--- src/rtl/uart_word_demux_pkg.sv ---
`default_nettype none
// ============================================================================
// Module : uart_word_demux_pkg
// Brief  : Shared constants and types for the UART receive-side word router.
// Rev    : 1.0  initial release
// ============================================================================
package uart_word_demux_pkg;

   localparam logic [5:0] HDR_MAGIC = 6'b101010;

   // Destination codes match the datapath 3-to-1 selector encoding
   localparam logic [1:0] DST_A = 2'b00;
   localparam logic [1:0] DST_B = 2'b10;
   localparam logic [1:0] DST_C = 2'b01;

   typedef enum logic [1:0] {
      IDLE    = 2'd0,
      PAYLOAD = 2'd1,
      DELIVER = 2'd2
   } state_t;

   function automatic logic is_header(input logic [7:0] b);
      return b[7:2] == HDR_MAGIC;
   endfunction

endpackage
`default_nettype wire

--- src/rtl/uart_word_demux_if.sv ---
`default_nettype none
// ============================================================================
// Module : uart_word_demux_if
// Brief  : Byte-stream input and three routed word outputs of the demux.
// Rev    : 1.0  initial release
// ============================================================================
interface uart_word_demux_if #(
   parameter int bus_size = 32
);
   logic [7:0]          rx_data;
   logic                rx_done;
   logic [bus_size-1:0] out_a;
   logic [bus_size-1:0] out_b;
   logic [bus_size-1:0] out_c;
   logic                valid_a;
   logic                valid_b;
   logic                valid_c;
   logic                busy;
   logic                frame_err;

   modport master (
      output rx_data, rx_done,
      input  out_a, out_b, out_c, valid_a, valid_b, valid_c, busy, frame_err
   );

   modport slave (
      input  rx_data, rx_done,
      output out_a, out_b, out_c, valid_a, valid_b, valid_c, busy, frame_err
   );
endinterface
`default_nettype wire

--- src/rtl/uart_word_demux_timer.sv ---
`default_nettype none
// ============================================================================
// Module : uart_frame_timer
// Brief  : Loadable inter-byte timeout counter with clear and expire.
// Rev    : 1.0  initial release
// ============================================================================
module uart_frame_timer #(
   parameter int LIMIT = 100000,
   parameter int WIDTH = (LIMIT > 1) ? $clog2(LIMIT) : 1
) (
   input  wire logic             clk,
   input  wire logic             reset,
   input  wire logic             clear,
   input  wire logic             load,
   input  wire logic [WIDTH-1:0] load_value,
   input  wire logic             tick,
   output logic                  expire
);
   logic [WIDTH-1:0] count;

   assign expire = (count == WIDTH'(LIMIT - 1));

   // Saturates at LIMIT-1 so expire stays asserted until cleared
   always_ff @(posedge clk) begin
      if (reset)
         count <= '0;
      else if (clear)
         count <= '0;
      else if (load)
         count <= load_value;
      else if (tick && !expire)
         count <= count + 1'b1;
   end
endmodule
`default_nettype wire

--- src/rtl/uart_word_demux.sv ---
`default_nettype none
// ============================================================================
// Module : uart_word_demux
// Brief  : Parses header+payload UART frames and routes the word to A/B/C.
// Rev    : 1.0  initial release
// ============================================================================
module uart_word_demux
   import uart_word_demux_pkg::*;
#(
   parameter int bus_size = 32,
   parameter int NBYTES   = (bus_size + 7) / 8,
   parameter int TIMEOUT  = 100000
) (
   input wire logic         clk,
   input wire logic         reset,
   uart_word_demux_if.slave bus
);
   localparam int CW = (NBYTES > 1) ? $clog2(NBYTES + 1) : 1;
   localparam int TW = (TIMEOUT > 1) ? $clog2(TIMEOUT) : 1;

   state_t              state, state_n;
   logic [CW-1:0]       cnt, cnt_n;
   logic [1:0]          dest, dest_n;
   logic [bus_size-1:0] shift, shift_n, shift_in;
   logic [bus_size-1:0] out_a, out_a_n, out_b, out_b_n, out_c, out_c_n;
   logic                valid_a, valid_a_n, valid_b, valid_b_n, valid_c, valid_c_n;
   logic                frame_err, frame_err_n;
   logic                expire;

   generate
      if (bus_size > 8) begin : g_shift_wide
         assign shift_in = {shift[bus_size-9:0], bus.rx_data};
      end else begin : g_shift_narrow
         assign shift_in = bus.rx_data[bus_size-1:0];
      end
   endgenerate

   uart_frame_timer #(
      .LIMIT (TIMEOUT),
      .WIDTH (TW)
   ) u_timer (
      .clk        (clk),
      .reset      (reset),
      .clear      ((state != PAYLOAD) || bus.rx_done),
      .load       (1'b0),
      .load_value ('0),
      .tick       (state == PAYLOAD),
      .expire     (expire)
   );

   always_ff @(posedge clk) begin
      if (reset) begin
         state     <= IDLE;
         cnt       <= '0;
         dest      <= DST_A;
         shift     <= '0;
         out_a     <= '0;
         out_b     <= '0;
         out_c     <= '0;
         valid_a   <= 1'b0;
         valid_b   <= 1'b0;
         valid_c   <= 1'b0;
         frame_err <= 1'b0;
      end else begin
         state     <= state_n;
         cnt       <= cnt_n;
         dest      <= dest_n;
         shift     <= shift_n;
         out_a     <= out_a_n;
         out_b     <= out_b_n;
         out_c     <= out_c_n;
         valid_a   <= valid_a_n;
         valid_b   <= valid_b_n;
         valid_c   <= valid_c_n;
         frame_err <= frame_err_n;
      end
   end

   always_comb begin
      state_n     = state;
      cnt_n       = cnt;
      dest_n      = dest;
      shift_n     = shift;
      out_a_n     = out_a;
      out_b_n     = out_b;
      out_c_n     = out_c;
      valid_a_n   = 1'b0;
      valid_b_n   = 1'b0;
      valid_c_n   = 1'b0;
      frame_err_n = 1'b0;
      case (state)
         IDLE: begin
            if (bus.rx_done) begin
               if (is_header(bus.rx_data)) begin
                  dest_n  = bus.rx_data[1:0];
                  cnt_n   = '0;
                  state_n = PAYLOAD;
               end else begin
                  frame_err_n = 1'b1;
               end
            end
         end
         PAYLOAD: begin
            if (bus.rx_done) begin
               shift_n = shift_in;
               cnt_n   = cnt + 1'b1;
               if (cnt == CW'(NBYTES - 1))
                  state_n = DELIVER;
            end else if (expire) begin
               frame_err_n = 1'b1;
               state_n     = IDLE;
            end
         end
         DELIVER: begin
            // Code 11 shares A with 00, matching the datapath selector default
            case (dest)
               DST_B: begin
                  out_b_n   = shift;
                  valid_b_n = 1'b1;
               end
               DST_C: begin
                  out_c_n   = shift;
                  valid_c_n = 1'b1;
               end
               default: begin
                  out_a_n   = shift;
                  valid_a_n = 1'b1;
               end
            endcase
            state_n = IDLE;
         end
         default: state_n = IDLE;
      endcase
   end

   assign bus.out_a     = out_a;
   assign bus.out_b     = out_b;
   assign bus.out_c     = out_c;
   assign bus.valid_a   = valid_a;
   assign bus.valid_b   = valid_b;
   assign bus.valid_c   = valid_c;
   assign bus.frame_err = frame_err;
   assign bus.busy      = (state != IDLE);
endmodule
`default_nettype wire

--- src/flat_wrapper.sv ---
// flat-port wrapper written by rule: the top's interface ports become plain ports
module uart_word_demux_flat import uart_word_demux_pkg::*;
#(
   parameter int bus_size = 32,
   parameter int NBYTES   = (bus_size + 7) / 8,
   parameter int TIMEOUT  = 100000
)
  (clk, reset, bus_rx_data, bus_rx_done, bus_out_a, bus_out_b, bus_out_c, bus_valid_a, bus_valid_b, bus_valid_c, bus_busy, bus_frame_err);
  uart_word_demux_if #(.bus_size(bus_size)) bus_i ();
  input wire logic clk;
  input wire logic reset;
  input wire logic [$bits(bus_i.rx_data)-1:0] bus_rx_data;
  input wire logic [$bits(bus_i.rx_done)-1:0] bus_rx_done;
  output wire logic [$bits(bus_i.out_a)-1:0] bus_out_a;
  output wire logic [$bits(bus_i.out_b)-1:0] bus_out_b;
  output wire logic [$bits(bus_i.out_c)-1:0] bus_out_c;
  output wire logic [$bits(bus_i.valid_a)-1:0] bus_valid_a;
  output wire logic [$bits(bus_i.valid_b)-1:0] bus_valid_b;
  output wire logic [$bits(bus_i.valid_c)-1:0] bus_valid_c;
  output wire logic [$bits(bus_i.busy)-1:0] bus_busy;
  output wire logic [$bits(bus_i.frame_err)-1:0] bus_frame_err;
  assign bus_i.rx_data = bus_rx_data;
  assign bus_i.rx_done = bus_rx_done;
  assign bus_out_a = bus_i.out_a;
  assign bus_out_b = bus_i.out_b;
  assign bus_out_c = bus_i.out_c;
  assign bus_valid_a = bus_i.valid_a;
  assign bus_valid_b = bus_i.valid_b;
  assign bus_valid_c = bus_i.valid_c;
  assign bus_busy = bus_i.busy;
  assign bus_frame_err = bus_i.frame_err;
  uart_word_demux #(.bus_size(bus_size), .NBYTES(NBYTES), .TIMEOUT(TIMEOUT)) u_core (.clk(clk), .reset(reset), .bus(bus_i));
endmodule
--- config.mk ---
export PLATFORM = ihp-sg13g2
export DESIGN_NAME = uart_word_demux_flat
export DESIGN_NICKNAME = d
export VERILOG_FILES = /design/src/rtl/uart_word_demux_pkg.sv /design/src/rtl/uart_word_demux_if.sv /design/src/rtl/uart_word_demux_timer.sv /design/src/rtl/uart_word_demux.sv /design/src/flat_wrapper.sv
export SDC_FILE = /design/constraint.sdc
export NUM_CORES = 1
export LEC_CHECK = 0
export BUFFER_PORTS_ARGS = -buffer_cell sg13g2_buf_2
export CELL_PAD_IN_SITES_DETAIL_PLACEMENT = 1
export CELL_PAD_IN_SITES_GLOBAL_PLACEMENT = 2
export CORE_ASPECT_RATIO = 1.4
export CORE_MARGIN = 25
export CORE_UTILIZATION = 34
export CTS_CLUSTER_SIZE = 5
export DETAILED_ROUTE_END_ITERATION = 8
export HOLD_SLACK_MARGIN = 0.1
export PLACE_DENSITY_LB_ADDON = 0.1
export SLEW_MARGIN = 20
export SYNTH_ARGS = -nofsm -noshare
export SYNTH_HDL_FRONTEND = slang
export SYNTH_SLANG_ARGS = --single-unit
--- constraint.sdc ---
create_clock -name clk -period 1 [get_ports clk]
set_input_delay 0.05 -clock clk [delete_from_list [all_inputs] [get_ports clk]]
set_output_delay 0.05 -clock clk [all_outputs]
set_load 0.01 [all_outputs]
==> results.yml, run 1 <==
detailed_routing:
  drcViolationCount: 0
  drt_first_iter_violations: 158
  post_drt_wl_per_cell_um: 26.3
  topRoutingLayerUsed: "Metal4"
  drt_pass1_iterations: 4
  detailroute.wirelength.metal4_um: 33
  via_count: 5957
  route.antenna.remaining_nets: 0
  drt-total-wl_um: 30700
  routed-wl-metal3_um: 13300
  vias_per_cell: 5.10
  wl_metal2_um: 17300
placed_design:
  detailed_place_hpwl_um: 23000
  place_ws_ns: -0.0756
  place_congestion: 0.511
  placement.io_buffers: 111
  dpl.cell_count: 1082
power_and_ir_drop:
  p_per_area_mw_per_mm2: 820
  maximum_resistive_drop_on_vdd_v: 0.0164
  leakage_nw: 1100
final_layout:
  mostFrequentLayoutCells: "nand2_1 (158), tiehi (156), dfrbpq_1 (150), buf_2 (135), nand2_2 (109)"
  nets: 1177
  synthToLayoutAreaGrowth_pct: 50.7
  layout.core_utilization_pct: 52.6
  drive_gt1_share_pct: 39.2
  final-instance-count-excl-fill: 1168
  antennaDiodeCount: 0
  fillers: 2389
  final_common_cell: "nand2_1"
setup_path:
  cp-start-kind: "register"
  crit-reg2reg-capture: "u_core.u_timer.count[13]"
  worstSetupEndpointType: "register"
  r2r_setup_slack_ns: -0.03
  reg2reg_from: "u_core.u_timer.count[11]"
  req_time_crit_path_ns: 1.25
  critPathSlowestCell: "or3_1"
  cp.buffers_inverters: 2
  critical_path_cell_count: 6
  crit_arrival_ns: 1.28
  timing.critical_path.slowest_cell_delay_ns: 0.23
  critical_path.cell_chain: "buf_2, nand4_1, or3_1, buf_2, or3_1, a21oi_2"
  worst_setup_path_startpoint: "u_core.u_timer.count[11]"
  cp_max_fo: 4
  critical-path-top-delay-family: "simple AND/OR/NAND/NOR gates"
  cp_class: "register to register"
  timing.reg2reg.worst_path_depth: 6
sta:
  maxSlewHeadroom_pct: 89.2
  fanout_violations: 1
  finalCritPeriodShare_pct: 103
  tightestPinTransition_ns: 0.270
  final_critical_period_ns: 1.03
  finalHoldViolations: 0
  fin_tns_setup_ns: -0.129
  final-setup-viol-count: 10
  timing.final.max_slew_violations: 0
  worst_clock_skew_ns: 0.00432
  postLayoutSetupSlackWorst_ns: -0.0284
  achievable-frequency_mhz: 972
  grt_setup_unrepaired: "yes"
yosys:
  ys_seq_area_share_pct: 60.5
  mappedNetlistArea_sq_mm: 0.0126
  post_synth.cell_area_avg_sq_um: 17.0
  synth_cells: 745
  yosysWarningCount: 1
  synth_seq_cells: 156
  post_synth_num_cell_types: 37
die:
  start_util_pct: 34.9
  number_of_rows_created_at_floorplan: 59
  die-width_um: 213
  die-height_um: 278
  coreArea_sq_mm: 0.0362
  n_taps: 0
  ioPinCount: 112
  die_area_sq_mm: 0.0592
clock_tree:
  clkLatencyLatePin_ns: 0.37
  numCtsBuffers: 49
  cts.path.max_buffers: 3
  cts.clk_slew.worst_paths_ns: 0.03
  clock_tree.root_cell: "buf_8"
  ctsHtreeMaxLevel: 5
  cts_tree: "done"
  clkSinkCount: 156
worst_hold_path:
  min_delay_worst_endpoint: "u_core.shift[2]"
  worst_hold_path_type: "primary input to register"
  worstHoldStart: "bus_rx_data[2]"
  holdPathStages: 4
global_routing:
  initial_antenna_violation_count: 0
  grt_pass1_wl_um: 46500
  global_route.overflow_total: 0
  largest_net_degree_at_the_start_of_global_routing: 17
  first_global_vias: 6706
  grt_usage_pct: 6.93
run_status:
  failing_checks: "fanout limit, setup timing"
  result_of_the_run: "finished with violations"
flow_run:
  drv.max_cap_violation_count: 0
## cells by family after synthesis
kind of cell           after synthesis  synth area share, %
XOR/XNOR                             2                0.230
multiplexers                         3                0.431
AND/OR/NAND/NOR                    359                 22.9
flip-flops                         156                 60.5
AO/OA/AOI/OAI                      162                 11.8
other                                1               0.0575
buffers and inverters               62                 4.11
## Yosys cell counts (all sizes together)
master  number  area share, %
nor3         8           0.69
mux2         3           0.43
nor2        20            1.2
and3         2           0.20
inv          8           0.34
a22oi        1          0.086
o21ai       15            1.1
nor4         5           0.69
a221oi       1           0.11
and2         8           0.57
or2          3           0.23
nand2      267             15
nand2b      11           0.83
a21oi      144             10
a21o         1           0.10
and4         2           0.23
tiehi        1          0.057
xnor2        1           0.11
nand3        8           0.57
or4          3           0.34
nand3b       3           0.30
xor2         1           0.11
nand4        6           0.52
nor2b        7           0.50
or3          6           0.62
buf         54            3.8
dfrbpq     156             61
## power breakdown
part / total [W] / switching (W) / internal (W)
registers: 0.00846 / 0.00000142 / 0.00846
clock network: 0.00691 / 0.00215 / 0.00475
logic: 0.000242 / 0.000174 / 0.0000681
total: 0.0156 / 0.00233 / 0.0133
## routing by layer
layer | global-route usage, % | up-vias
Metal5 | 0 | -
Metal4 | 0 | 0
Metal3 | 11.0 | 15
Metal2 | 17.3 | 2653
Metal1 | - | 3289
## metrics by stage
stage	hold slack (ns)	instance area [sq um]	power (W)
CTS	0.234	17700	0.0157
detailed placement	0.232	15700	0.00871
floorplan	0.156	13800	0.00865
global placement	0.236	15700	0.00871
global route	0.242	19000	0.0161
finish	0.253	19000	0.0156
## timing repair
action / 4_1_cts / 5_1_grt
hold buffers: 10 / 0
setup buffers: 10 / 13
gates resized for setup: 35 / 228
endpoints found under the hold margin: 25 / 0
cloned: 0 / 0
pin swaps: 14 / 84
endpoints found under the setup margin: 106 / 112
## worst reg2reg max path, delay by kind of cell (launching register included)
kind / cells / stage delay [ns]
AND/OR/NAND/NOR: 3 / 0.47
buffers and inverters: 2 / 0.19
flip-flops: 1 / 0.18
AO/OA/AOI/OAI: 1 / 0.06
## flip-flops by register name (all words and copies together) (netlist names)
register              flops
u_core.bus.valid_b        1
u_core.bus.out_a         32
u_core.bus.out_c         32
u_core.dest               2
u_core.bus.out_b         32
u_core.state              2
u_core.cnt                3
u_core.u_timer.count     17
u_core.bus.valid_a        1
u_core.bus.valid_c        1
u_core.bus.frame_err      1
u_core.shift             32
## how the worst max path moves through the flow
stage / to / slack [ns]
after floorplan: u_core.u_timer.count[16] / -0.08
after global placement: u_core.u_timer.count[16] / -0.06
after detailed placement: u_core.bus.out_c[15] / -0.08
after CTS: u_core.u_timer.count[2] / -0.03
after global routing: u_core.state[0] / -0.09
final: u_core.u_timer.count[13] / -0.03
## layout make-up
type                       count  area (sq um)  area share [%]
tie                          156          1130            5.95
multi-input combinational    526          5350            28.1
clock inverter                 4          21.8           0.114
timing repair buffer         269          3330            17.5
inverter                       8          43.5           0.229
sequential                   156          7650            40.2
clock buffer                  49          1500            7.90
No activity file was read; power rests on OpenSTA's default activity.
==> inputs of run 2 (changes only) <==
--- a/config.mk
+++ b/config.mk
@@ -10,7 +10,7 @@
 export CELL_PAD_IN_SITES_GLOBAL_PLACEMENT = 2
 export CORE_ASPECT_RATIO = 1.4
 export CORE_MARGIN = 25
-export CORE_UTILIZATION = 34
+export CORE_UTILIZATION = 41
 export CTS_CLUSTER_SIZE = 5
 export DETAILED_ROUTE_END_ITERATION = 8
 export HOLD_SLACK_MARGIN = 0.1
==> constraint.sdc (replaced) <==
create_clock -name clk -period 1.3 [get_ports clk]
set_input_delay 0.065 -clock clk [delete_from_list [all_inputs] [get_ports clk]]
set_output_delay 0.065 -clock clk [all_outputs]
set_load 0.01 [all_outputs]
==> run 2 against run 1 <==
  * Routed wire length decreased by 4.5%
  * Register-to-register slack gained 0.15 ns
  * The flow finishes with violations (fanout limit)
  * Global-route usage increased by 0.87 points
==> results.yml, run 2 (synthesis results as in run 1) <==
setup_path:
  critPathSlowestCell: "dfrbpq_1"
  critical_path.cell_chain: "nand2b_1, nor3_2, buf_8, buf_1, nand2_1, a21oi_1"
  worstSetupEndpointType: "register"
  cp_class: "register to register"
  cp_max_fo: 8
  cp.buffers_inverters: 2
  req_time_crit_path_ns: 1.54
  crit_arrival_ns: 1.42
  cp-start-kind: "register"
  worst_setup_path_startpoint: "u_core.state[1]"
  reg2reg_from: "u_core.state[1]"
  critical-path-top-delay-family: "simple AND/OR/NAND/NOR gates"
  timing.critical_path.slowest_cell_delay_ns: 0.25
power_and_ir_drop:
  internal_power_w: 0.0102
  power_switching_w: 0.00173
  combPwrFrac_pct: 1.4
  sw_frac_of_total_pct: 14.5
  leakage_nw: 820
  p_per_area_mw_per_mm2: 714
  clkPwrFrac_pct: 44.1
  maximum_resistive_drop_on_vdd_v: 0.0260
  report.power.total_w: 0.0119
  p_seq_share_pct: 54.5
global_routing:
  grtUsagemetal4_pct: 0.253
  grt.metal3_usage_pct: 11.4
  first_global_vias: 6377
  grt_most_used_layer: "Metal2"
  global_route.usage.metal2_pct: 20.5
  grt_usage_pct: 7.79
  largest_net_degree_at_the_start_of_global_routing: 17
  global_route.overflow_total: 0
  grt_pass1_wl_um: 45000
  initial_antenna_violation_count: 0
sta:
  grt_setup_unrepaired: "no"
  timing.final.max_slew_violations: 0
  fin_tns_setup_ns: 0
  final-setup-viol-count: 0
  achievable-frequency_mhz: 848
  fanout_violations: 1
  maxSlewHeadroom_pct: 89.6
  finalCritPeriodShare_pct: 90.8
  finalHoldViolations: 0
  postLayoutSetupSlackWorst_ns: 0.120
  tightestPinTransition_ns: 0.261
  worst_clock_skew_ns: 0.0156
  final_critical_period_ns: 1.18
detailed_routing:
  drt-total-wl_um: 29300
  drt_pass1_iterations: 4
  drt_first_iter_violations: 314
  via_count: 5896
  route.antenna.remaining_nets: 0
  vias_per_cell: 5.35
  drcViolationCount: 0
  post_drt_wl_per_cell_um: 26.6
clock_tree:
  cts.path.max_buffers: 3
  clkSinkCount: 156
  ctsHtreeMaxLevel: 5
  clkLatencyLatePin_ns: 0.37
  numCtsBuffers: 49
  cts_tree: "done"
  cts.clk_slew.worst_paths_ns: 0.03
  clock_tree.root_cell: "buf_8"
  resize_count_post_cts: 0
final_layout:
  antennaDiodeCount: 0
  final-instance-count-excl-fill: 1102
  nets: 1111
  drive_gt1_share_pct: 17.5
  final_common_cell: "nand2_1"
  synthToLayoutAreaGrowth_pct: 32.3
  mostFrequentLayoutCells: "nand2_1 (267), dfrbpq_1 (156), tiehi (156), a21oi_1 (142), buf_2 (123)"
run_status:
  result_of_the_run: "finished with violations"
  failing_checks: "fanout limit"
placed_design:
  place_congestion: 0.539
  place_ws_ns: 0.0886
  placement.io_buffers: 111
  dpl.cell_count: 1035
  detailed_place_hpwl_um: 22700
die:
  ioPinCount: 112
  die-height_um: 258
  coreArea_sq_mm: 0.0302
  die-width_um: 198
  number_of_rows_created_at_floorplan: 54
  n_taps: 0
  die_area_sq_mm: 0.0511
  start_util_pct: 41.9
worst_hold_path:
  worst_hold_path_type: "primary input to register"
  worstHoldStart: "bus_rx_data[3]"
flow_run:
  drv.max_cap_violation_count: 0
## run 2: power by group through the flow
stage / clock network, W / logic (W) / registers [W]
final: 0.00527 / 0.000163 / 0.00651
after floorplan: 0 / 0.0000919 / 0.00656
after detailed placement: 0 / 0.000134 / 0.00656
after global placement: 0 / 0.000132 / 0.00656
after CTS: 0.00534 / 0.000153 / 0.00650
after global routing: 0.00558 / 0.000185 / 0.00650
## run 2: what timing repair did
item,in CTS,in global routing
endpoints found under the hold margin,21,0
setup buffers,0,4
setup endpoints to repair,0,1
hold buffers,10,0
## run 2: routing by layer
| metal | share of wire (%) | wire [um] | vias to the layer above |
|---|---|---|---|
| Metal2 | 56 | 16500 | 2695 |
| Metal5 | 0 | 0 | - |
| Metal1 | - | - | 3142 |
| Metal3 | 42 | 12300 | 59 |
| Metal4 | 1.7 | 502 | 0 |
## run 2: layout make-up
cell class / instances / area, sq um
fill: 2067 / 13500
sequential: 156 / 7640
multi-input combinational: 526 / 4460
timing repair buffer: 203 / 1910
clock buffer: 49 / 1500
tie: 156 / 1130
inverter: 8 / 43.5
clock inverter: 4 / 21.8
## run 2: worst paths after layout
path | endpoint | slack, ns | cells after the start
worst min-delay path | u_core.shift[3] | 0.25 | 4
worst max-delay path | u_core.bus.out_a[5] | 0.12 | 6
worst min register to register | u_core.bus.out_a[22] | 0.30 | 2
worst max register to register | u_core.bus.out_a[5] | 0.12 | 6
## run 2: worst min-delay path: stages
cell	delay, ns
dlygate4sd3_1	0.36
buf_2	0.08
nand2_1	0.03
a21oi_1	0.05
## run 2: metrics by stage
stage / hold WS, ns / utilization [%] / area [sq um]
6_report: 0.247 / 55.4 / 16700
5_1_grt: 0.193 / 55.4 / 16700
4_1_cts: 0.232 / 55.3 / 16700
3_5_place_dp: 0.252 / 49.7 / 15000
3_3_place_gp: 0.245 / 49.7 / 15000
2_1_floorplan: 0.171 / - / 13800
==> inputs of run 3 (changes only) <==
--- a/config.mk
+++ b/config.mk
@@ -8,9 +8,9 @@
 export BUFFER_PORTS_ARGS = -buffer_cell sg13g2_buf_2
 export CELL_PAD_IN_SITES_DETAIL_PLACEMENT = 1
 export CELL_PAD_IN_SITES_GLOBAL_PLACEMENT = 2
-export CORE_ASPECT_RATIO = 1.4
+export CORE_ASPECT_RATIO = 1.1
 export CORE_MARGIN = 25
-export CORE_UTILIZATION = 41
+export CORE_UTILIZATION = 28
 export CTS_CLUSTER_SIZE = 5
 export DETAILED_ROUTE_END_ITERATION = 8
 export HOLD_SLACK_MARGIN = 0.1
@@ -19,3 +19,4 @@
 export SYNTH_ARGS = -nofsm -noshare
 export SYNTH_HDL_FRONTEND = slang
 export SYNTH_SLANG_ARGS = --single-unit
+export TNS_END_PERCENT = 20
==> run 3 against run 2 <==
  * Largest cell class unchanged
  * Via count is 3.1% lower
  * Count of clock-buffer cells in the layout did not move
  * Critical path depth up 3
  * Critical path type is now primary input to register
  * Register-to-register slack worse by 0.04 ns
  * Clock power is essentially flat
  * Maximum frequency down 5.2%
  * Clock skew decreased by 0.010 ns
  * Sequential power is essentially flat
  * The flow still finishes with violations (fanout limit)
==> results.yml, run 3 (synthesis results as in run 1) <==
placed_design:
  place_ws_ns: 0.114
  placement.io_buffers: 111
  dpl.cell_count: 1042
  place_congestion: 0.498
  detailed_place_hpwl_um: 22700
clock_tree:
  clock_tree.root_cell: "buf_8"
  numCtsBuffers: 49
  ctsHtreeMaxLevel: 5
  clkLatencyLatePin_ns: 0.37
  clkSinkCount: 156
  cts.path.max_buffers: 3
  cts.clk_slew.worst_paths_ns: 0.03
  cts_tree: "done"
flow_run:
  drv.max_cap_violation_count: 0
sta:
  fanout_violations: 1
  maxSlewHeadroom_pct: 89.6
  grt_setup_unrepaired: "no"
  achievable-frequency_mhz: 803
  finalCritPeriodShare_pct: 95.7
  tightestPinTransition_ns: 0.260
  final_critical_period_ns: 1.24
  finalHoldViolations: 0
  timing.final.max_slew_violations: 0
  final-setup-viol-count: 0
  worst_clock_skew_ns: 0.00517
  fin_tns_setup_ns: 0
  postLayoutSetupSlackWorst_ns: 0.0553
  fin_worst_hold_slack_ns: 0.233
detailed_routing:
  wl_metal2_um: 16000
  drt-total-wl_um: 29900
  detailroute.wirelength.metal4_um: 89
  drcViolationCount: 0
  topRoutingLayerUsed: "Metal4"
  drt_first_iter_violations: 212
  drt_pass1_iterations: 4
  via_count: 5713
  routed-wl-metal3_um: 13800
  vias_per_cell: 5.15
  route.antenna.remaining_nets: 0
  post_drt_wl_per_cell_um: 26.9
power_and_ir_drop:
  leakage_nw: 1700
  maximum_resistive_drop_on_vdd_v: 0.0426
  report.power.total_w: 0.0120
  p_per_area_mw_per_mm2: 712
final_layout:
  final_common_cell: "nand2_1"
  mostFrequentLayoutCells: "nand2_1 (266), dfrbpq_1 (156), tiehi (156), a21oi_1 (142), buf_2 (128)"
  final-instance-count-excl-fill: 1110
  fillers: 3127
  drive_gt1_share_pct: 18.6
  antennaDiodeCount: 0
  nets: 1119
  synthToLayoutAreaGrowth_pct: 33.1
die:
  start_util_pct: 28.6
  coreArea_sq_mm: 0.0442
  n_taps: 0
  ioPinCount: 112
  number_of_rows_created_at_floorplan: 58
  die-height_um: 273
  die_area_sq_mm: 0.0689
  die-width_um: 253
global_routing:
  initial_antenna_violation_count: 0
  largest_net_degree_at_the_start_of_global_routing: 17
  global_route.overflow_total: 0
  first_global_vias: 6445
  grt_pass1_wl_um: 46100
  grt_usage_pct: 5.85
worst_hold_path:
  worst_hold_path_type: "primary input to register"
setup_path:
  worstSetupEndpointType: "register"
  cp_class: "primary input to register"
  cp-start-kind: "primary input"
  cp_max_fo: 3
  req_time_crit_path_ns: 1.55
  crit_arrival_ns: 1.49
run_status:
  failing_checks: "fanout limit"
  result_of_the_run: "finished with violations"
-- run 3: what timing repair did --
action,4_1_cts,5_1_grt
endpoints found under the setup margin,0,2
resized for setup,0,6
setup buffers,0,4
hold buffers,11,0
endpoints found under the hold margin,20,0
-- run 3: layout make-up --
type / instances / area [sq um] / share of cell area (%)
multi-input cells: 526 / 4480 / 26.6
repair buffers: 211 / 1980 / 11.8
clock inverters: 4 / 21.8 / 0.130
tie cells: 156 / 1130 / 6.74
flip-flops and latches: 156 / 7640 / 45.5
clock buffers: 49 / 1500 / 8.95
inverters: 8 / 45.4 / 0.270
-- run 3: report_power, final --
| part | switching, W | internal, W | total (W) |
|---|---|---|---|
| logic | 0.000117 | 0.0000488 | 0.000166 |
| registers | 0.00000101 | 0.00650 | 0.00650 |
| clock network | 0.00165 | 0.00365 | 0.00530 |
-- run 3: final timing paths --
| path | slack [ns] | cells past startpoint | endpoint | from |
|---|---|---|---|---|
| setup reg to reg | 0.08 | 5 | u_core.dest[1] | u_core.state[1] |
| setup / recovery | 0.06 | 9 | u_core.dest[1] | bus_rx_data[3] |
| hold reg to reg | 0.29 | 2 | u_core.bus.out_b[18] | u_core.bus.out_b[18] |
| hold / removal | 0.23 | 3 | u_core.bus.frame_err | reset |
-- run 3: critical path, stage by stage --
cell and delay (ns):
dlygate4sd3_1 0.35, buf_2 0.08, nor2b_1 0.12, nand4_1 0.10, buf_4 0.11, buf_1 0.10
o21ai_1 0.10, a21oi_1 0.08, dlygate4sd3_1 0.39
-- run 3: through the flow --
stage	area (sq um)	utilization, %
3_5_place_dp	15000	34.0
6_report	16800	38.0
5_1_grt	16800	38.0
4_1_cts	16800	37.9
3_3_place_gp	15000	34.0
2_1_floorplan	13800	-
-- run 3: layer usage --
layer | up-vias | track usage, %
Metal3 | 14 | 9.81
Metal1 | 3174 | -
Metal2 | 2525 | 14.0
Metal5 | - | 0
Metal4 | 0 | 0
